The PDK used here is ASAP7 with modified .lib files: the timing, capacitance and power values were changed, while the .lef, .gds and wire RC files are unchanged. All results below are for the modified .lib, and differ from what the original PDK gives.

File: src/rtl/fft_bitrev_buf.sv
// -----------------------------------------------------------------------------
// fft_bitrev_buf
//
// Frame reorder buffer for a radix-2 FFT. A frame of N = 2^AW samples arrives
// in natural order and is written into an external single-port RAM. Once the
// frame is complete, the RAM is read back in bit-reversed address order and
// streamed out through a small 2-entry output FIFO. The input is held off
// while a frame drains, so one RAM port is enough.
//
// Handshake rule (both stream ports): a transfer happens on a rising clk edge
// where valid and ready are both 1. A source holding valid=1 keeps its data
// stable until that transfer; ready may change freely.
//
// Ports
//   clk, rst      : single clock, synchronous active-high reset
//   s_data/s_valid/s_ready : natural-order input stream
//   m_data/m_valid/m_ready : bit-reversed output stream
//   m_last        : final sample of the frame (qualified by m_valid)
//   ram_data/ram_addr/ram_we : RAM write data, address, write enable
//   ram_q         : RAM read data, valid the cycle after the address
//   dbg_state     : FSM state for observation (0 = FILL, 1 = DRAIN)
// -----------------------------------------------------------------------------
module fft_bitrev_buf #(
    parameter int DW = 8,
    parameter int AW = 11
) (
    input  logic          clk,
    input  logic          rst,
    input  logic [DW-1:0] s_data,
    input  logic          s_valid,
    output logic          s_ready,
    output logic [DW-1:0] m_data,
    output logic          m_valid,
    input  logic          m_ready,
    output logic          m_last,
    output logic [DW-1:0] ram_data,
    output logic [AW-1:0] ram_addr,
    output logic          ram_we,
    input  logic [DW-1:0] ram_q,
    output logic          dbg_state
);

    localparam logic [AW-1:0] LAST_IDX = {AW{1'b1}};

    typedef enum logic {
        FILL  = 1'b0,
        DRAIN = 1'b1
    } state_t;

    state_t state;

    // Write and read sample counters
    logic [AW-1:0] wr_cnt;
    logic [AW-1:0] rd_cnt;
    // Set once the final read of the frame has been issued
    logic          rd_done;

    // One read can be in flight: address presented last cycle, data on ram_q now
    logic          in_flight;
    logic          in_flight_last;

    // 2-entry output FIFO
    logic [DW-1:0] fifo_data [2];
    logic          fifo_last [2];
    logic          wr_ptr;
    logic          rd_ptr;
    logic [1:0]    fifo_count;

    logic          accept;
    logic          pop;
    logic          rd_issue;
    logic [2:0]    occupancy;
    logic [AW-1:0] rd_addr_rev;

    // -------------------------------------------------------------------------
    // Handshakes. Outputs are forced inactive while rst is high so the reset
    // cycle itself shows no ready/valid, even if the state register has not
    // yet been cleared.
    // -------------------------------------------------------------------------
    assign s_ready = (state == FILL) && !rst;
    assign accept  = s_valid && s_ready;

    assign m_valid = (fifo_count != 2'd0) && !rst;
    assign m_data  = fifo_data[rd_ptr];
    assign m_last  = m_valid && fifo_last[rd_ptr];
    assign pop     = m_valid && m_ready;

    assign dbg_state = (state == DRAIN);

    // -------------------------------------------------------------------------
    // Read issue. Count what the FIFO will hold once the in-flight read lands,
    // net of any pop this cycle. Only issue if that leaves room for one more,
    // which guarantees no overflow however m_ready behaves.
    // -------------------------------------------------------------------------
    assign occupancy = {1'b0, fifo_count} + {2'b00, in_flight} - {2'b00, pop};
    assign rd_issue  = (state == DRAIN) && !rd_done && (occupancy < 3'd2) && !rst;

    // Bit i of the read address is bit AW-1-i of the read counter
    always_comb begin
        rd_addr_rev = '0;
        for (int i = 0; i < AW; i++) begin
            rd_addr_rev[i] = rd_cnt[AW-1-i];
        end
    end

    // -------------------------------------------------------------------------
    // RAM port. Writes happen only on accepted input samples; in DRAIN the
    // address carries the bit-reversed read pointer. Outside a write or read
    // the address value is irrelevant.
    // -------------------------------------------------------------------------
    assign ram_we   = accept;
    assign ram_data = s_data;
    assign ram_addr = (state == DRAIN) ? rd_addr_rev : wr_cnt;

    // -------------------------------------------------------------------------
    // FSM, counters and FIFO control
    // -------------------------------------------------------------------------
    always_ff @(posedge clk) begin
        if (rst) begin
            state          <= FILL;
            wr_cnt         <= '0;
            rd_cnt         <= '0;
            rd_done        <= 1'b0;
            in_flight      <= 1'b0;
            in_flight_last <= 1'b0;
            wr_ptr         <= 1'b0;
            rd_ptr         <= 1'b0;
            fifo_count     <= 2'd0;
        end else begin
            in_flight      <= rd_issue;
            in_flight_last <= rd_issue && (rd_cnt == LAST_IDX);

            case (state)
                FILL: begin
                    if (accept) begin
                        // Wraps to 0 after the last sample of the frame
                        wr_cnt <= wr_cnt + 1'b1;
                        if (wr_cnt == LAST_IDX) begin
                            state <= DRAIN;
                        end
                    end
                end
                DRAIN: begin
                    if (rd_issue) begin
                        rd_cnt <= rd_cnt + 1'b1;
                        if (rd_cnt == LAST_IDX) begin
                            rd_done <= 1'b1;
                        end
                    end
                    // The last sample is the only thing left in the pipeline
                    // when it is handed off, so the FIFO empties here too.
                    if (pop && m_last) begin
                        state   <= FILL;
                        rd_cnt  <= '0;
                        rd_done <= 1'b0;
                    end
                end
                default: state <= FILL;
            endcase

            if (in_flight) begin
                wr_ptr <= ~wr_ptr;
            end
            if (pop) begin
                rd_ptr <= ~rd_ptr;
            end
            fifo_count <= fifo_count + {1'b0, in_flight} - {1'b0, pop};
        end
    end

    // FIFO storage needs no reset: entries are only visible through fifo_count
    always_ff @(posedge clk) begin
        if (in_flight) begin
            fifo_data[wr_ptr] <= ram_q;
            fifo_last[wr_ptr] <= in_flight_last;
        end
    end

endmodule

File: config.mk
export PLATFORM = asap7
export DESIGN_NAME = fft_bitrev_buf
export DESIGN_NICKNAME = d
export VERILOG_FILES = /design/src/rtl/fft_bitrev_buf.sv
export SDC_FILE = /design/constraint.sdc
export NUM_CORES = 1
export LEC_CHECK = 0
export BUFFER_PORTS_ARGS = -buffer_cell BUFx2_ASAP7_75t_R
export CAP_MARGIN = 40
export CORE_ASPECT_RATIO = 1.5
export CORE_UTILIZATION = 45
export CORNER = TC
export CTS_BUF_LIST = BUFx4_ASAP7_75t_R BUFx8_ASAP7_75t_R
export DETAILED_ROUTE_END_ITERATION = 10
export HOLD_SLACK_MARGIN = 6.0
export PLACE_DENSITY = 0.77
export SYNTH_ARGS = -nofsm -noshare
export SYNTH_HDL_FRONTEND = slang
export SYNTH_SLANG_ARGS = --single-unit
export TC_NLDM_LIB_FILES = /design/modified/asap7sc7p5t_AO_RVT_TT_nldm_211120.lib /design/modified/asap7sc7p5t_INVBUF_RVT_TT_nldm_220122.lib /design/modified/asap7sc7p5t_OA_RVT_TT_nldm_211120.lib /design/modified/asap7sc7p5t_SIMPLE_RVT_TT_nldm_211120.lib /design/modified/asap7sc7p5t_SEQ_RVT_TT_nldm_220123.lib
File: constraint.sdc
# times in ps, capacitances in fF
create_clock -name clk -period 640 [get_ports clk]
set_input_delay 128 -clock clk [delete_from_list [all_inputs] [get_ports clk]]
set_output_delay 128 -clock clk [all_outputs]
set_load 0.5 [all_outputs]
File: asap7_excerpts/config.mk
# Some lines of asap7/config.mk
# A value set with ?= is a default, which the design's own settings replace.
export DONT_USE_CELLS          = *x1p*_ASAP7* *xp*_ASAP7*
export DONT_USE_CELLS          += SDF* ICG*
export PLACE_DENSITY ?= 0.60
export MIN_ROUTING_LAYER       ?= M2
export MIN_CLK_ROUTING_LAYER   ?= M4
export MAX_ROUTING_LAYER       ?= M7
File: asap7_excerpts/tech.lef
# Some lines of asap7/lef/asap7_tech_1x_201209.lef
LAYER M1
  TYPE ROUTING ;
  DIRECTION VERTICAL ;
  PITCH 0.036 ;
  WIDTH 0.018 ;
END M1
LAYER M2
  TYPE ROUTING ;
  DIRECTION HORIZONTAL ;
  WIDTH 0.018 ;
  PITCH 0.045 0.036 ;
END M2
LAYER M3
  TYPE ROUTING ;
  DIRECTION VERTICAL ;
  PITCH 0.036 ;
  WIDTH 0.018 ;
END M3
LAYER M4
  TYPE ROUTING ;
  DIRECTION HORIZONTAL ;
  PITCH 0.048 ;
  WIDTH 0.024 ;
END M4
LAYER M5
  TYPE ROUTING ;
  DIRECTION VERTICAL ;
  PITCH 0.048 ;
  WIDTH 0.024 ;
END M5
LAYER M6
  TYPE ROUTING ;
  DIRECTION HORIZONTAL ;
  PITCH 0.064 ;
  WIDTH 0.032 ;
END M6
LAYER M7
  TYPE ROUTING ;
  DIRECTION VERTICAL ;
  PITCH 0.064 ;
  WIDTH 0.032 ;
  TYPE ROUTING ;
  DIRECTION VERTICAL ;
END M7
# Some lines of asap7/lef/asap7sc7p5t_28_R_1x_220121a.lef
SITE asap7sc7p5t
  CLASS CORE ;
  SIZE 0.054 BY 0.270 ;
END asap7sc7p5t
File: asap7_excerpts/setRC.tcl
# Some lines of asap7/setRC.tcl
# Resistance in kohm and capacitance in fF, per um of wire. Final timing uses extracted values instead.
set_layer_rc -layer M2 -resistance 4.62311E-02 -capacitance 1.84542E-01
set_layer_rc -layer M3 -resistance 3.63251E-02 -capacitance 1.53955E-01
set_layer_rc -layer M4 -resistance 2.03083E-02 -capacitance 1.89434E-01
set_layer_rc -layer M5 -resistance 1.93005E-02 -capacitance 1.71593E-01
set_layer_rc -layer M6 -resistance 1.18619E-02 -capacitance 1.76146E-01
set_layer_rc -layer M7 -resistance 1.25311E-02 -capacitance 1.47030E-01
set_wire_rc -signal -resistance 3.23151E-02 -capacitance 1.73323E-01
set_wire_rc -clock -resistance 5.13971E-02 -capacitance 1.44549E-01
File: asap7_excerpts/modified/cells.lib
/* modified .lib (not the original values) */
/* An excerpt, not the whole library; the values are the modified ones that the flow read. Cells:
   for some kinds of gate, the type with the most instances after synthesis (run 1). Some cells of
   the worst setup path after synthesis (run 1) are included. Delay tables are given for some arcs
   of that path, cut to the rows and columns near its slews and loads. Where several tables fit an
   arc's edges, the slowest sets its delay; tables that set no delay on this path are left out. The
   other tables are samples, cut to their first index points. Units and nominal conditions, the same
   in each file, are given once. Everything else is left out. */
/* /design/modified/asap7sc7p5t_AO_RVT_TT_nldm_211120.lib (modified) */
library (asap7sc7p5t_AO_RVT_TT_nldm_211120) {
  delay_model : table_lookup;
  capacitive_load_unit (1,ff);
  leakage_power_unit : "1pW";
  time_unit : "1ps";
  voltage_unit : "1V";
  nom_voltage : 0.7;
  lu_table_template (delay_template_7x7_x1) {
    variable_1 : input_net_transition;
    variable_2 : total_output_net_capacitance;
  }
  power_lut_template (power_template_7x7_x1) {
    variable_1 : input_transition_time;
    variable_2 : total_output_net_capacitance;
  }
  cell (AO21x1_ASAP7_75t_R) {
    area : 0.08748;
    leakage_power () {
      value : 93.4264;
    }
    pin (Y) {
      direction : output;
      function : "(A1 * A2) + (B)";
      timing () {
        related_pin : "A1";
        timing_sense : positive_unate;
        timing_type : combinational;
        cell_rise (delay_template_7x7_x1) {
          index_1 ("5, 10, 20");
          index_2 ("0.72, 1.44, 2.88");
          values ( \
            "20.3625, 24.3591, 31.6214", \
            "21.7155, 25.7102, 32.9658", \
            "24.2008, 28.1998, 35.4702" \
          );
        }
      }
      internal_power () {
        related_pin : "B";
        when : "(!A1 * !A2)";
        rise_power (power_template_7x7_x1) {
          index_1 ("5, 10");
          index_2 ("0.72, 1.44, 2.88");
          values ( \
            "0.075804, 0.0788445, 0.0813337", \
            "0.072684, 0.0755528, 0.0781335" \
          );
        }
      }
    }
    pin (A1) {
      direction : input;
      capacitance : 0.528224;
    }
    pin (A2) {
      direction : input;
      capacitance : 0.541519;
    }
    pin (B) {
      direction : input;
      capacitance : 0.5422;
    }
  }
}
/* /design/modified/asap7sc7p5t_INVBUF_RVT_TT_nldm_220122.lib (modified) */
library (asap7sc7p5t_INVBUF_RVT_TT_nldm_211120) {
  lu_table_template (delay_template_7x7_x1) {
    variable_1 : input_net_transition;
    variable_2 : total_output_net_capacitance;
  }
  cell (BUFx2_ASAP7_75t_R) {
    area : 0.0729;
    leakage_power () {
      value : 105.048;
    }
    pin (Y) {
      direction : output;
      function : "A";
      timing () {
        related_pin : "A";
        timing_sense : positive_unate;
        timing_type : combinational;
        cell_fall (delay_template_7x7_x1) {
          index_1 ("5, 10");
          index_2 ("2.88, 5.76, 11.52");
          values ( \
            "29.0489, 36.1537, 49.2192", \
            "31.3533, 38.4589, 51.5252" \
          );
        }
      }
    }
    pin (A) {
      direction : input;
      capacitance : 0.625106;
    }
  }
  cell (INVx1_ASAP7_75t_R) {
    area : 0.04374;
    leakage_power () {
      value : 44.5082;
    }
    pin (Y) {
      direction : output;
      function : "!A";
      timing () {
        related_pin : "A";
        timing_sense : negative_unate;
        timing_type : combinational;
        cell_rise (delay_template_7x7_x1) {
          index_1 ("5, 10");
          index_2 ("0.72, 1.44");
          values ( \
            "9.80815, 13.9746", \
            "12.3531, 16.4946" \
          );
        }
      }
    }
    pin (A) {
      direction : input;
      capacitance : 0.551736;
    }
  }
}
/* /design/modified/asap7sc7p5t_OA_RVT_TT_nldm_211120.lib (modified) */
library (asap7sc7p5t_OA_RVT_TT_nldm_211120) {
  lu_table_template (delay_template_7x7_x1) {
    variable_1 : input_net_transition;
    variable_2 : total_output_net_capacitance;
  }
  cell (OA21x2_ASAP7_75t_R) {
    area : 0.10206;
    leakage_power () {
      value : 174.266;
    }
    pin (Y) {
      direction : output;
      function : "(A1 * B) + (A2 * B)";
      timing () {
        related_pin : "A1";
        timing_sense : positive_unate;
        timing_type : combinational;
        cell_rise (delay_template_7x7_x1) {
          index_1 ("5, 10");
          index_2 ("1.44, 2.88, 5.76");
          values ( \
            "34.0765, 40.0346, 50.3757", \
            "36.5336, 42.4876, 52.8159" \
          );
        }
      }
    }
    pin (A1) {
      direction : input;
      capacitance : 0.549137;
    }
    pin (A2) {
      direction : input;
      capacitance : 0.579042;
    }
    pin (B) {
      direction : input;
      capacitance : 0.566927;
    }
  }
}
/* /design/modified/asap7sc7p5t_SIMPLE_RVT_TT_nldm_211120.lib (modified) */
library (asap7sc7p5t_SIMPLE_RVT_TT_nldm_211120) {
  lu_table_template (delay_template_7x7_x1) {
    variable_1 : input_net_transition;
    variable_2 : total_output_net_capacitance;
  }
  power_lut_template (power_template_7x7_x1) {
    variable_1 : input_transition_time;
    variable_2 : total_output_net_capacitance;
  }
  cell (AND2x2_ASAP7_75t_R) {
    area : 0.08748;
    leakage_power () {
      value : 76.3909;
    }
    pin (Y) {
      direction : output;
      function : "(A * B)";
    }
    pin (A) {
      direction : input;
      capacitance : 0.478493;
    }
    pin (B) {
      direction : input;
      capacitance : 0.521059;
    }
  }
  cell (AND2x4_ASAP7_75t_R) {
    area : 0.1458;
    pin (Y) {
      direction : output;
      function : "(A * B)";
      timing () {
        related_pin : "B";
        timing_sense : positive_unate;
        timing_type : combinational;
        cell_rise (delay_template_7x7_x1) {
          index_1 ("5, 10, 20, 40");
          index_2 ("2.88, 5.76");
          values ( \
            "32.3088, 38.524", \
            "34.9095, 41.1032", \
            "40.4424, 46.6204", \
            "48.9116, 55.2443" \
          );
        }
      }
    }
    pin (A) {
      direction : input;
      capacitance : 1.01259;
    }
    pin (B) {
      direction : input;
      capacitance : 0.976553;
    }
  }
  cell (NAND2x1_ASAP7_75t_R) {
    area : 0.08748;
    leakage_power () {
      value : 72.076;
    }
    pin (Y) {
      direction : output;
      function : "(!A) + (!B)";
      timing () {
        related_pin : "A";
        timing_sense : negative_unate;
        timing_type : combinational;
        cell_rise (delay_template_7x7_x1) {
          index_1 ("5, 10, 20");
          index_2 ("0.72, 1.44, 2.88");
          values ( \
            "18.4712, 23.7475, 34.0386", \
            "21.5246, 26.9741, 37.2308", \
            "28.0362, 33.383, 43.7668" \
          );
        }
      }
    }
    pin (A) {
      direction : input;
      capacitance : 0.980281;
    }
    pin (B) {
      direction : input;
      capacitance : 0.980428;
    }
  }
  cell (NOR2x1_ASAP7_75t_R) {
    area : 0.08748;
    leakage_power () {
      value : 51.6996;
    }
    pin (Y) {
      direction : output;
      function : "(!A * !B)";
      timing () {
        related_pin : "A";
        timing_sense : negative_unate;
        timing_type : combinational;
        cell_rise (delay_template_7x7_x1) {
          index_1 ("5, 10, 20");
          index_2 ("0.72, 1.44, 2.88");
          values ( \
            "12.2499, 15.953, 23.2483", \
            "14.2345, 17.9669, 25.3", \
            "17.3855, 21.5386, 28.9111" \
          );
        }
      }
      internal_power () {
        related_pin : "B";
        rise_power (power_template_7x7_x1) {
          index_1 ("5, 10");
          index_2 ("0.72, 1.44");
          values ( \
            "0.159657, 0.162786", \
            "0.154595, 0.15941" \
          );
        }
      }
    }
    pin (A) {
      direction : input;
      capacitance : 1.21165;
    }
    pin (B) {
      direction : input;
      capacitance : 1.23079;
    }
  }
  cell (OR3x1_ASAP7_75t_R) {
    area : 0.08748;
    leakage_power () {
      value : 47.4175;
    }
    pin (Y) {
      direction : output;
      function : "(A) + (B) + (C)";
      timing () {
        related_pin : "C";
        timing_sense : positive_unate;
        timing_type : combinational;
        cell_fall (delay_template_7x7_x1) {
          index_1 ("40, 80");
          index_2 ("1.44, 2.88");
          values ( \
            "56.5621, 65.333", \
            "64.5511, 73.6266" \
          );
        }
      }
    }
    pin (A) {
      direction : input;
      capacitance : 0.697981;
    }
    pin (B) {
      direction : input;
      capacitance : 0.652613;
    }
    pin (C) {
      direction : input;
      capacitance : 0.652951;
    }
  }
  cell (OR5x1_ASAP7_75t_R) {
    area : 0.11664;
    pin (Y) {
      direction : output;
      function : "(A) + (B) + (C) + (D) + (E)";
      timing () {
        related_pin : "C";
        timing_sense : positive_unate;
        timing_type : combinational;
        cell_fall (delay_template_7x7_x1) {
          index_1 ("40, 80");
          index_2 ("1.44, 2.88, 5.76, 11.52");
          values ( \
            "80.2377, 90.9027, 108.344, 138.531", \
            "89.822, 100.809, 118.437, 148.865" \
          );
        }
      }
      timing () {
        related_pin : "E";
        timing_sense : positive_unate;
        timing_type : combinational;
        cell_fall (delay_template_7x7_x1) {
          index_1 ("40, 80, 160");
          index_2 ("2.88, 5.76");
          values ( \
            "93.2786, 110.71", \
            "100.677, 118.268", \
            "110.462, 128.461" \
          );
        }
      }
    }
    pin (A) {
      direction : input;
      capacitance : 0.60966;
    }
    pin (B) {
      direction : input;
      capacitance : 0.554207;
    }
    pin (C) {
      direction : input;
      capacitance : 0.552247;
    }
    pin (D) {
      direction : input;
      capacitance : 0.55299;
    }
    pin (E) {
      direction : input;
      capacitance : 0.597014;
    }
  }
  cell (XOR2x2_ASAP7_75t_R) {
    area : 0.16038;
    leakage_power () {
      value : 150.756;
    }
    pin (Y) {
      direction : output;
      function : "(A * !B) + (!A * B)";
      timing () {
        related_pin : "B";
        timing_sense : negative_unate;
        timing_type : combinational;
        when : "A";
        cell_rise (delay_template_7x7_x1) {
          index_1 ("20, 40");
          index_2 ("1.44, 2.88");
          values ( \
            "53.5899, 58.9719", \
            "61.9343, 67.4097" \
          );
        }
      }
    }
    pin (A) {
      direction : input;
      capacitance : 1.03134;
    }
    pin (B) {
      direction : input;
      capacitance : 1.08867;
    }
  }
}
/* /design/modified/asap7sc7p5t_SEQ_RVT_TT_nldm_220123.lib (modified) */
library (asap7sc7p5t_SEQ_RVT_TT_nldm_220123) {
  lu_table_template (delay_template_7x7) {
    variable_1 : input_net_transition;
    variable_2 : total_output_net_capacitance;
  }
  power_lut_template (passive_power_template_7x1) {
    variable_1 : input_transition_time;
  }
  cell (DFFHQNx1_ASAP7_75t_R) {
    area : 0.2916;
    leakage_power () {
      value : 179.195;
    }
    pin (QN) {
      direction : output;
      function : "IQN";
      timing () {
        related_pin : "CLK";
        timing_sense : non_unate;
        timing_type : rising_edge;
        cell_rise (delay_template_7x7) {
          index_1 ("5, 10");
          index_2 ("0.72, 1.44, 2.88");
          values ( \
            "56.7316, 62.6278, 72.2308", \
            "58.8197, 64.7225, 74.3276" \
          );
        }
      }
    }
    pin (CLK) {
      direction : input;
      capacitance : 0.474736;
      internal_power () {
        when : "(!D * !QN)";
        fall_power (passive_power_template_7x1) {
          index_1 ("5, 10");
          values ( \
            "0.395948, 0.393579" \
          );
        }
      }
    }
    pin (D) {
      direction : input;
      capacitance : 0.558822;
    }
    ff (IQN,IQNN) {
      clocked_on : "CLK";
      next_state : "!D";
    }
  }
}
Results with the modified .lib:
# Cells and area after synthesis (run 1), for the excerpt's cell types
[synth_cell_usage]
columns = ["cell", "count", "total_area_um2"]
rows = [
  ["DFFHQNx1", 49, 14.288],
  ["AO21x1", 27, 2.362],
  ["NOR2x1", 25, 2.187],
  ["AND2x2", 24, 2.100],
  ["BUFx2", 22, 1.604],
  ["INVx1", 22, 0.962],
  ["OA21x2", 19, 1.939],
  ["NAND2x1", 19, 1.662],
  ["OR3x1", 9, 0.787],
  ["XOR2x2", 6, 0.962],
  ["OR5x1", 2, 0.233],
  ["AND2x4", 1, 0.146],
  ["other types (14)", 53, 5.774],
  ["all cells", 278, 35.007],
]

# Slew, load and delay along the worst setup path after synthesis (run 1)
# No wires, ideal clock.
[synth_launch]
kind = "in2reg"
port_arrival_ps = 128.0
[synth_arcs]
columns = ["cell", "pins", "edges", "input_transition_ps", "output_load_fF", "cell_delay_ps"]
rows = [
  ["BUFx2", "A -> Y", "fall -> fall", 0.0, 7.83, 38.5],
  ["OR5x1", "C -> Y", "fall -> fall", 41.0, 3.81, 96.8],
  ["OR5x1", "E -> Y", "fall -> fall", 55.4, 3.21, 98.1],
  ["OR3x1", "C -> Y", "fall -> fall", 50.0, 2.84, 67.2],
  ["XOR2x2", "B -> Y", "fall -> rise", 39.1, 0.98, 59.8],
  ["AND2x4", "B -> Y", "rise -> rise", 16.1, 0.56, 33.3],
]
[synth_capture]
arrival_ps = 521.7
required_ps = 615.2
path_slack_ps = 93.5

Results with the modified .lib:
==> impl_metrics.tcl, run 1 <==
set metrics [dict create \
    status "finished clean" \
    postCtsHoldBufs 0 \
    die_area_um2 118 \
    via_per_inst 6.09 \
    design_area_um2 39.2 \
    grt-ovfl-total 0 \
    synth-simple-area-share_pct 26.7 \
    ys_warn_count 1 \
    cts.sink_count 49 \
    fin_worst_skew_ps 5.36 \
    clk_latency_ps 82 \
    ir_drop_uv 1100 \
    dr_wl_m3_um 277 \
    clk_pin_slew_ps 38 \
    cts_setup_buffers 0 \
    period_share_pct 85.3 \
    p_per_area_mw_per_mm2 3090 \
    endpoint_kind "flip-flop" \
    arrival_ps 613 \
    gp_congestion 0.536 \
    vias 2309 \
    post-route-min-period_ps 546 \
    hold_viol 0 \
    dr.pass1.iters 2 \
    htreeDepth 2 \
    die_y_um 12.8 \
    clockBufferDepth 2 \
    synth_fa_ha_area_share_pct 0 \
    rsz0062_at_grt "false" \
    ctsResizeCount 0 \
    syn2layout_area_growth_pct 11.9 \
    cp-start-kind "flip-flop" \
    num-fill-cells 413 \
    drc 0 \
    die_x_um 9.20 \
    p_total_mw 0.121 \
    synth.area.top_cells "DFFHQNx1 41%, AO21x1 6.7%, NOR2x1 6.2%" \
    place_area_um2 38.4 \
    cp.required_ps 707 \
    yosys.area.top_type "DFFHQNx1" \
    grt_pass1_wl_um 962 \
    wl_um 571 \
    syn_area_um2 35.0 \
    syn_avg_cell_area_um2 0.126 \
    clock-root-buffer "BUFx4" \
    async_reset_ff_share_pct 0 \
    place_inst 371 \
    dpl.hpwl_um 427 \
    diodes 0 \
    core_area_um2 75.1 \
    critPathKind "reg -> reg" \
    synth_xor_area_share_pct 3.67 \
    ios 52 \
    wl_per_cell_um 1.51 \
    fmax_mhz 1830 \
    fin_setup_tns_ps 0 \
    layout_common_cells "49 x DFFHQNx1, 35 x BUFx2, 27 x AO21x1" \
    wl_m2_um 224 \
    final_cells 379 \
    synth_compound_area_share_pct 21.0 \
    slew_headroom_pct 31.6 \
    crit_fanout 5 \
    ant_nets 0 \
    ys_seq_elements 49 \
    layout_commonest_cell "DFFHQNx1" \
    setup_viol 0 \
    drt_iter0_markers 42 \
    grtUsageTotal_pct 6.09 \
    cts_buffers 5 \
    nNetsFinal 320 \
    syn_inst 278 \
    cap_violations 0 \
    grt_start_max_net_pins 26 \
    synth.distinct_cells 26 \
    maxSlewViolCount 0 \
    grt_pass1_vias 2240 \
    m4_length_um 45 \
    rows 39 \
    ys_seq_area_share_pct 40.8 \
    start_util_pct 46.6 \
    ys.flop_type "DFFHQNx1" \
    synth_top_area_share_pct 40.8 \
    synth_comb_area_leader "simple AND/OR/NAND/NOR gates" \
    drive_above_1_share_pct 35.2 \
    hp-class "reg -> reg" \
    syn-num-nets 298 \
    port_buffers 35 \
    max_slew.worst_pin.slew_ps 219 \
    tritoncts "done" \
    leakage_nw 27.7 \
]
==> report_power, final <==
group	switching, mW	internal (mW)
clock	0.0302	0.0121
combinational	0.00617	0.00607
sequential	0.00194	0.0643
==> flip-flops by register name, indices dropped and copies added (netlist names), named ones only <==
name	count
fifo_data	16
rd_cnt	11
wr_cnt	11
fifo_count	2
fifo_last	2
dbg_state	1
in_flight	1
in_flight_last	1
rd_done	1
rd_ptr	1
wr_ptr	1
==> critical path, cell delays in order (launching register included) <==
cell and delay, ps:
DFFHQNx1 94, OR3x1 69, OR5x1 102, OR5x1 102, OR3x1 69, XOR2x2 61, AND2x4 33
==> cells in the mapped netlist, types with 5 or more instances <==
cell type and count:
DFFHQNx1 49, AO21x1 27, NOR2x1 25, AND2x2 24
BUFx2 22, INVx1 22, NAND2x1 19, OA21x2 19
AND3x1 14, AOI21x1 9, OAI21x1 9, OR3x1 9
XOR2x2 6, OA211x2 5
==> cell families (layout without fill, tap and decap cells) <==
logic type / after synthesis / in the layout
buffers and inverters: 46 / 69
AND/OR/NAND/NOR: 103 / 103
flip-flops: 49 / 49
AO/OA/AOI/OAI: 72 / 72
XOR/XNOR: 8 / 8
==> final cells by class <==
| cell class | instances | area (um^2) | area share (%) |
|---|---|---|---|
| Tap cell | 78 | 2.27 | 5.81 |
| Timing Repair Buffer | 38 | 2.81 | 7.19 |
| Clock buffer | 5 | 0.510 | 1.30 |
| Inverter | 23 | 1.02 | 2.61 |
| Multi-Input combinational cell | 183 | 18.0 | 46.0 |
| Clock inverter | 3 | 0.248 | 0.633 |
| Sequential cell | 49 | 14.3 | 36.5 |
==> metal layers <==
layer | GRT usage (%) | vias up
M1 | - | 955
M6 | 0.161 | 0
M2 | 12.9 | 1217
M3 | 12.3 | 96
M5 | 2.24 | 4
M4 | 2.19 | 37
M7 | 0 | -
==> path summary, 6_finish.rpt <==
path / from / end / slack, ps / depth (start not counted)
worst max-delay path: wr_cnt[0]$_SDFFE_PP0P_ / wr_cnt[10]$_SDFFE_PP0P_ / 94 / 6
worst min-delay path: in_flight_last$_SDFF_PP0_ / fifo_last[1]$_DFFE_PP_ / 62 / 1
worst max register to register: wr_cnt[0]$_SDFFE_PP0P_ / wr_cnt[10]$_SDFFE_PP0P_ / 94 / 6
worst min register to register: in_flight_last$_SDFF_PP0_ / fifo_last[1]$_DFFE_PP_ / 62 / 1
==> per-stage QoR <==
step | setup slack (ps) | hold slack, ps | utilization, %
2_1_floorplan | 93.5 | 66.0 | -
3_3_place_gp | 79.7 | 67.4 | 51.2
3_5_place_dp | 75.6 | 67.7 | 51.2
4_1_cts | 96.1 | 62.0 | 52.2
5_1_grt | 84.9 | 63.4 | 52.2
6_report | 94.0 | 61.9 | 52.2
Note: power is estimated with default switching activity, not from simulation.
==> run 2, diff against run 1 <==
--- a/config.mk
+++ b/config.mk
@@ -13,6 +13,7 @@
 export CTS_BUF_LIST = BUFx4_ASAP7_75t_R BUFx8_ASAP7_75t_R
 export DETAILED_ROUTE_END_ITERATION = 10
 export HOLD_SLACK_MARGIN = 6.0
+export MAX_ROUTING_LAYER = M5
 export PLACE_DENSITY = 0.77
 export SYNTH_ARGS = -nofsm -noshare
 export SYNTH_HDL_FRONTEND = slang
Results with the modified .lib:
==> run 2 against run 1 <==
  * Cell area increased by 0.30%
  * Critical path type unchanged
  * Hold slack improved by 3.9 ps
  * Largest cell class unchanged
  * Clock skew decreased by 0.20 ps
  * Maximum frequency decreased by 0.22%
  * Worst setup slack got worse by 1.2 ps
  * Global-route usage increased by 1.9 points
  * Critical path depth unchanged
  * Clock power increased by 9.0%
  * Register-to-register slack about the same
  * Routed wire length unchanged
  * Power increased by 3.2%
==> impl_metrics.tcl, run 2 (synthesis gave the netlist of run 1 again) <==
set metrics [dict create \
    ff2ff_setup_slack_ps 93 \
    cp-start-kind "flip-flop" \
    p_per_area_mw_per_mm2 3170 \
    gr-usage-m2_pct 13.0 \
    endpoint_kind "flip-flop" \
    use_m3_pct 12.5 \
    holdPathEnd "fifo_last[1]$_DFFE_PP_" \
    grt_start_max_net_pins 26 \
    cap_violations 0 \
    grt_pass1_wl_um 961 \
    post-route-min-period_ps 547 \
    cts_buffers 5 \
    top_register "fifo_data" \
    swShare_pct 30.9 \
    top_usage_layer "M2" \
    place_inst 371 \
    p_sw_mw 0.0385 \
    drt_iter0_markers 44 \
    reg2reg_depth 6 \
    dr.pass1.iters 2 \
    regToRegEndpoint "wr_cnt[10]$_SDFFE_PP0P_" \
    nNetsFinal 320 \
    num-fill-cells 396 \
    die_y_um 12.8 \
    arrival_ps 614 \
    hold_viol 0 \
    die_x_um 9.20 \
    syn2layout_area_growth_pct 12.2 \
    die_area_um2 118 \
    maxSlewViolCount 0 \
    dr_wl_m3_um 273 \
    core_area_um2 75.1 \
    clk_pin_slew_ps 38 \
    slew_headroom_pct 32.0 \
    wl_m2_um 236 \
    ios 52 \
    hp-class "reg -> reg" \
    wl_um 571 \
    port_buffers 35 \
    ir_drop_uv 1030 \
    clkPwrFrac_pct 37.0 \
    period_share_pct 85.5 \
    setup_viol 0 \
    fin_setup_tns_ps 0 \
    fmax_mhz 1830 \
    gp_congestion 0.559 \
    internal_power_mw 0.0861 \
    cp_cell_sequence "OR3x1, OR5x1, OR5x1, OR3x1, XOR2x2, AND2x4" \
    dpl.hpwl_um 428 \
    cp.required_ps 707 \
    via_per_inst 5.93 \
    hold_start "in_flight_last$_SDFF_PP0_" \
    largest_reg_flops 16 \
    pwr-share-seq_pct 53.2 \
    cts_setup_buffers 0 \
    clockBufferDepth 2 \
    clock-root-buffer "BUFx4" \
    cts.sink_count 49 \
    max_slew.worst_pin.slew_ps 218 \
    top_regs "fifo_data (16), rd_cnt (11), wr_cnt (11)" \
    drive_above_1_share_pct 35.2 \
    comb_power_share_pct 9.8 \
    crit_path_top_delay_cell "OR5x1" \
    start_util_pct 46.6 \
    hold_path_depth 1 \
    rows 39 \
    postCtsHoldBufs 0 \
    m4_length_um 37 \
    ctsResizeCount 0 \
    grt-ovfl-total 0 \
    layout_common_cells "49 x DFFHQNx1, 35 x BUFx2, 27 x AO21x1" \
    diodes 0 \
    worst_path_largest_cell_delay_ps 103 \
    grtUsageTotal_pct 7.98 \
    clk_latency_ps 82 \
    final_cells 379 \
    drc 0 \
    htreeDepth 2 \
    rsz0062_at_grt "false" \
    critPathKind "reg -> reg" \
    r2r_start "wr_cnt[0]$_SDFFE_PP0P_" \
    tritoncts "done" \
    fin_worst_skew_ps 5.16 \
    grtUsagem4_pct 2.02 \
    wl_per_cell_um 1.51 \
    layout_commonest_cell "DFFHQNx1" \
    status "finished clean" \
    leakage_nw 27.8 \
    crit_fanout 5 \
    vias 2246 \
    ant_nets 0 \
    grt_pass1_vias 2246 \
]
[run 2: power groups by stage]
stage | Clock (mW) | Combinational (mW) | Sequential [mW]
2_1_floorplan | 0 | 0.00908 | 0.0690
3_3_place_gp | 0 | 0.0122 | 0.0691
3_5_place_dp | 0 | 0.0123 | 0.0692
4_1_cts | 0.0467 | 0.0124 | 0.0663
5_1_grt | 0.0491 | 0.0131 | 0.0664
6_report | 0.0461 | 0.0122 | 0.0663
[run 2: final cells by class]
| class | instances | area (um^2) | area share [%] |
|---|---|---|---|
| Multi-Input combinational cell | 183 | 18.0 | 45.8 |
| Sequential cell | 49 | 14.3 | 36.4 |
| Timing Repair Buffer | 38 | 2.81 | 7.16 |
| Tap cell | 78 | 2.27 | 5.79 |
| Inverter | 23 | 1.02 | 2.60 |
| Clock buffer | 6 | 0.685 | 1.74 |
| Clock inverter | 2 | 0.190 | 0.483 |
[run 2: critical path: cells and delay by family, from the launching register on]
| kind | cells | cell delay, ps |
|---|---|---|
| simple gates | 5 | 376 |
| flops | 1 | 94 |
| xor+xnor | 1 | 61 |
[run 2: metal layers]
metal	vias up	part of all wire [%]
M1	955	-
M2	1182	41
M3	71	48
M4	38	6.5
M5	0	4.0
M6	0	0
M7	-	0
[run 2: how the worst max path moves through the flow]
| stage | from | to | slack (ps) | cells past startpoint |
|---|---|---|---|---|
| after floorplan | rst | wr_cnt[10]$_SDFFE_PP0P_ | 94 | 6 |
| after global placement | rst | wr_cnt[10]$_SDFFE_PP0P_ | 80 | 6 |
| after detailed placement | rst | wr_cnt[10]$_SDFFE_PP0P_ | 76 | 6 |
| after global routing | wr_cnt[0]$_SDFFE_PP0P_ | wr_cnt[10]$_SDFFE_PP0P_ | 82 | 6 |
| final | wr_cnt[0]$_SDFFE_PP0P_ | wr_cnt[10]$_SDFFE_PP0P_ | 93 | 6 |
| after CTS | wr_cnt[0]$_SDFFE_PP0P_ | wr_cnt[10]$_SDFFE_PP0P_ | 95 | 6 |
[run 2: metrics by stage]
stage               util (%)  power (mW)  setup slack, ps  area [um^2]  hold WS (ps)
finish                  52.3       0.125             92.9         39.3          65.8
global route            52.3       0.129             81.7         39.3          66.3
CTS                     52.3       0.125             94.8         39.3          66.6
detailed placement      51.2      0.0815             76.4         38.4          67.8
global placement        51.2      0.0814             79.7         38.4          67.4
floorplan                  -      0.0781             93.5         35.0          66.0
==> run 3, diff against run 2 <==
--- a/config.mk
+++ b/config.mk
@@ -5,6 +5,7 @@
 export SDC_FILE = /design/constraint.sdc
 export NUM_CORES = 1
 export LEC_CHECK = 0
+export ABC_AREA = 1
 export BUFFER_PORTS_ARGS = -buffer_cell BUFx2_ASAP7_75t_R
 export CAP_MARGIN = 40
 export CORE_ASPECT_RATIO = 1.5
@@ -14,7 +15,7 @@
 export DETAILED_ROUTE_END_ITERATION = 10
 export HOLD_SLACK_MARGIN = 6.0
 export MAX_ROUTING_LAYER = M5
-export PLACE_DENSITY = 0.77
+export PLACE_DENSITY = 0.76
 export SYNTH_ARGS = -nofsm -noshare
 export SYNTH_HDL_FRONTEND = slang
 export SYNTH_SLANG_ARGS = --single-unit
==> constraint.sdc (replaced) <==
# times in ps, capacitances in fF
create_clock -name clk -period 550 [get_ports clk]
set_input_delay 110 -clock clk [delete_from_list [all_inputs] [get_ports clk]]
set_output_delay 110 -clock clk [all_outputs]
set_load 0.5 [all_outputs]
Results with the modified .lib:
==> run 3 against run 2 <==
  * Core utilization is 0.90 points lower
  * Sequential power rose by 9.2%
  * Flip-flop and latch count unchanged
  * Synthesized cell count grew 21%
  * Critical path type unchanged
==> impl_metrics.tcl, run 3 <==
set metrics [dict create \
    top_regs "fifo_data (16), rd_cnt (11), wr_cnt (11)" \
    maxSlewViolCount 0 \
    drt_iter0_markers 55 \
    rsz0062_at_grt "false" \
    synthTopCellsByCount "70 x NOR2x1, 53 x AO21x1, 49 x DFFHQNx1" \
    cts_setup_buffers 0 \
    hp-class "in -> reg" \
    fin_setup_tns_ps 0 \
    fmax_mhz 2060 \
    nNetsFinal 380 \
    vias 2539 \
    cts.sink_count 49 \
    leakage_nw 30.9 \
    grt_start_max_net_pins 20 \
    top_register "fifo_data" \
    grt_pass1_vias 2472 \
    syn-num-nets 355 \
    wl_um 631 \
    ctsResizeCount 0 \
    place_inst 437 \
    ant_nets 0 \
    crit_fanout 13 \
    layout_common_cells "70 x NOR2x1, 53 x AO21x1, 49 x DFFHQNx1" \
    via_per_inst 5.71 \
    wl_per_cell_um 1.42 \
    synth_top_area_share_pct 35.8 \
    p_total_mw 0.128 \
    period_share_pct 88.3 \
    cp_num_buf_inv 1 \
    drive_above_1_share_pct 23.0 \
    slew_headroom_pct 32.8 \
    cp_cell_sequence "AOI211x1, NAND2x2, NOR2x2, AOI21x1, INVx4, OR2x2, AOI21x1" \
    yosys.area.top_type "DFFHQNx1" \
    grt-ovfl-total 0 \
    die_area_um2 131 \
    max_slew.worst_pin.slew_ps 215 \
    cp.required_ps 614 \
    layout_commonest_cell "NOR2x1" \
    syn_area_um2 39.9 \
    ys_seq_elements 49 \
    clk_latency_ps 82 \
    cap_violations 0 \
    drc 0 \
    endpoint_kind "flip-flop" \
    gp_congestion 0.548 \
    die_y_um 13.5 \
    ys_seq_area_share_pct 35.8 \
    syn_avg_cell_area_um2 0.119 \
    grt_pass1_wl_um 1070 \
    dpl.hpwl_um 511 \
    clock-root-buffer "BUFx4" \
    wl_m2_um 218 \
    m4_length_um 47 \
    worst_path_largest_cell_delay_ps 88 \
    fin_worst_skew_ps 5.57 \
    tritoncts "done" \
    htreeDepth 2 \
    largest_reg_flops 16 \
    critPathKind "reg -> reg" \
    die_x_um 9.69 \
    post-route-min-period_ps 486 \
    dr.pass1.iters 3 \
    clockBufferDepth 2 \
    core_area_um2 86.3 \
    hold_viol 0 \
    grtUsageTotal_pct 8.32 \
    port_buffers 35 \
    rows 42 \
    place_area_um2 43.7 \
    status "finished clean" \
    postCtsHoldBufs 0 \
    ios 52 \
    cts_buffers 5 \
    setup_viol 0 \
    arrival_ps 550 \
    clk_pin_slew_ps 37 \
    critPathTopFamily "simple AND/OR/NAND/NOR gates" \
    ys_warn_count 1 \
    crit_path_top_delay_cell "DFFHQNx1" \
    design_area_um2 44.4 \
    cp-start-kind "flip-flop" \
    start_util_pct 46.2 \
    diodes 0 \
    synth.area.top_cells "DFFHQNx1 36%, NOR2x1 15%, AO21x1 12%" \
    dr_wl_m3_um 342 \
    final_cells 445 \
    async_reset_ff_share_pct 0 \
    synth_most_common_cell "NOR2x1" \
    p_per_area_mw_per_mm2 2890 \
    crit_top_cell "AOI21x1" \
    ir_drop_uv 1150 \
    syn2layout_area_growth_pct 11.3 \
    syn_inst 335 \
    ys.flop_type "DFFHQNx1" \
    synth.distinct_cells 27 \
]
-- run 3: worst reg2reg max path, stage by stage (launching register included) --
cell	delay, ps
DFFHQNx1	88
AOI211x1	67
NAND2x2	84
NOR2x2	34
AOI21x1	67
INVx4	55
OR2x2	57
AOI21x1	16
-- run 3: final timing paths --
kind,startpoint,endpoint,slack (ps),cells after the start
worst min register to register,wr_cnt[6]$_SDFFE_PP0P_,wr_cnt[6]$_SDFFE_PP0P_,74,1
worst max-delay path,fifo_count[0]$_SDFF_PP0_,rd_cnt[8]$_SDFFE_PP0P_,64,7
worst min-delay path,ram_q[2],fifo_data[0][2]$_DFFE_PP_,52,2
worst max register to register,fifo_count[0]$_SDFF_PP0_,rd_cnt[8]$_SDFFE_PP0P_,64,7
-- run 3: layer usage --
metal / GRT usage (%) / vias up / part of all wire, %
M3: 14.2 / 97 / 54
M1: - / 1098 / -
M2: 12.2 / 1305 / 35
M6: - / 0 / 0
M7: - / - / 0
M5: 2.21 / 0 / 3.6
M4: 2.20 / 39 / 7.4
-- run 3: cell families after synthesis --
| group | synth area share, % |
|---|---|
| and+or+nand+nor | 29.6 |
| buffers and inverters | 9.90 |
| xor gates and xnor gates | 2.41 |
| DFF | 35.8 |
| AOI/OAI and AO/OA | 22.3 |
-- run 3: final cells by class --
class / instances / area, um^2
tap: 84 / 2.45
inverter: 46 / 2.26
timing repair buffer: 40 / 2.99
fill: 471 / 41.9
multi-input combinational: 218 / 21.7
clock inverter: 3 / 0.248
clock buffer: 5 / 0.510
sequential: 49 / 14.3
-- run 3: through the flow --
step	setup slack [ps]	util (%)	hold WS (ps)
after floorplan	89.6	-	73.1
after global placement	37.7	50.6	75.3
after detailed placement	29.5	50.6	75.9
after CTS	64.1	51.4	50.8
after global routing	42.9	51.4	46.5
final	64.4	51.4	51.8
-- run 3: power by group --
group,internal [mW],total (mW),switching (mW)
logic,0.00230,0.00665,0.00432
clock network,0.0141,0.0493,0.0352
registers,0.0722,0.0724,0.000219
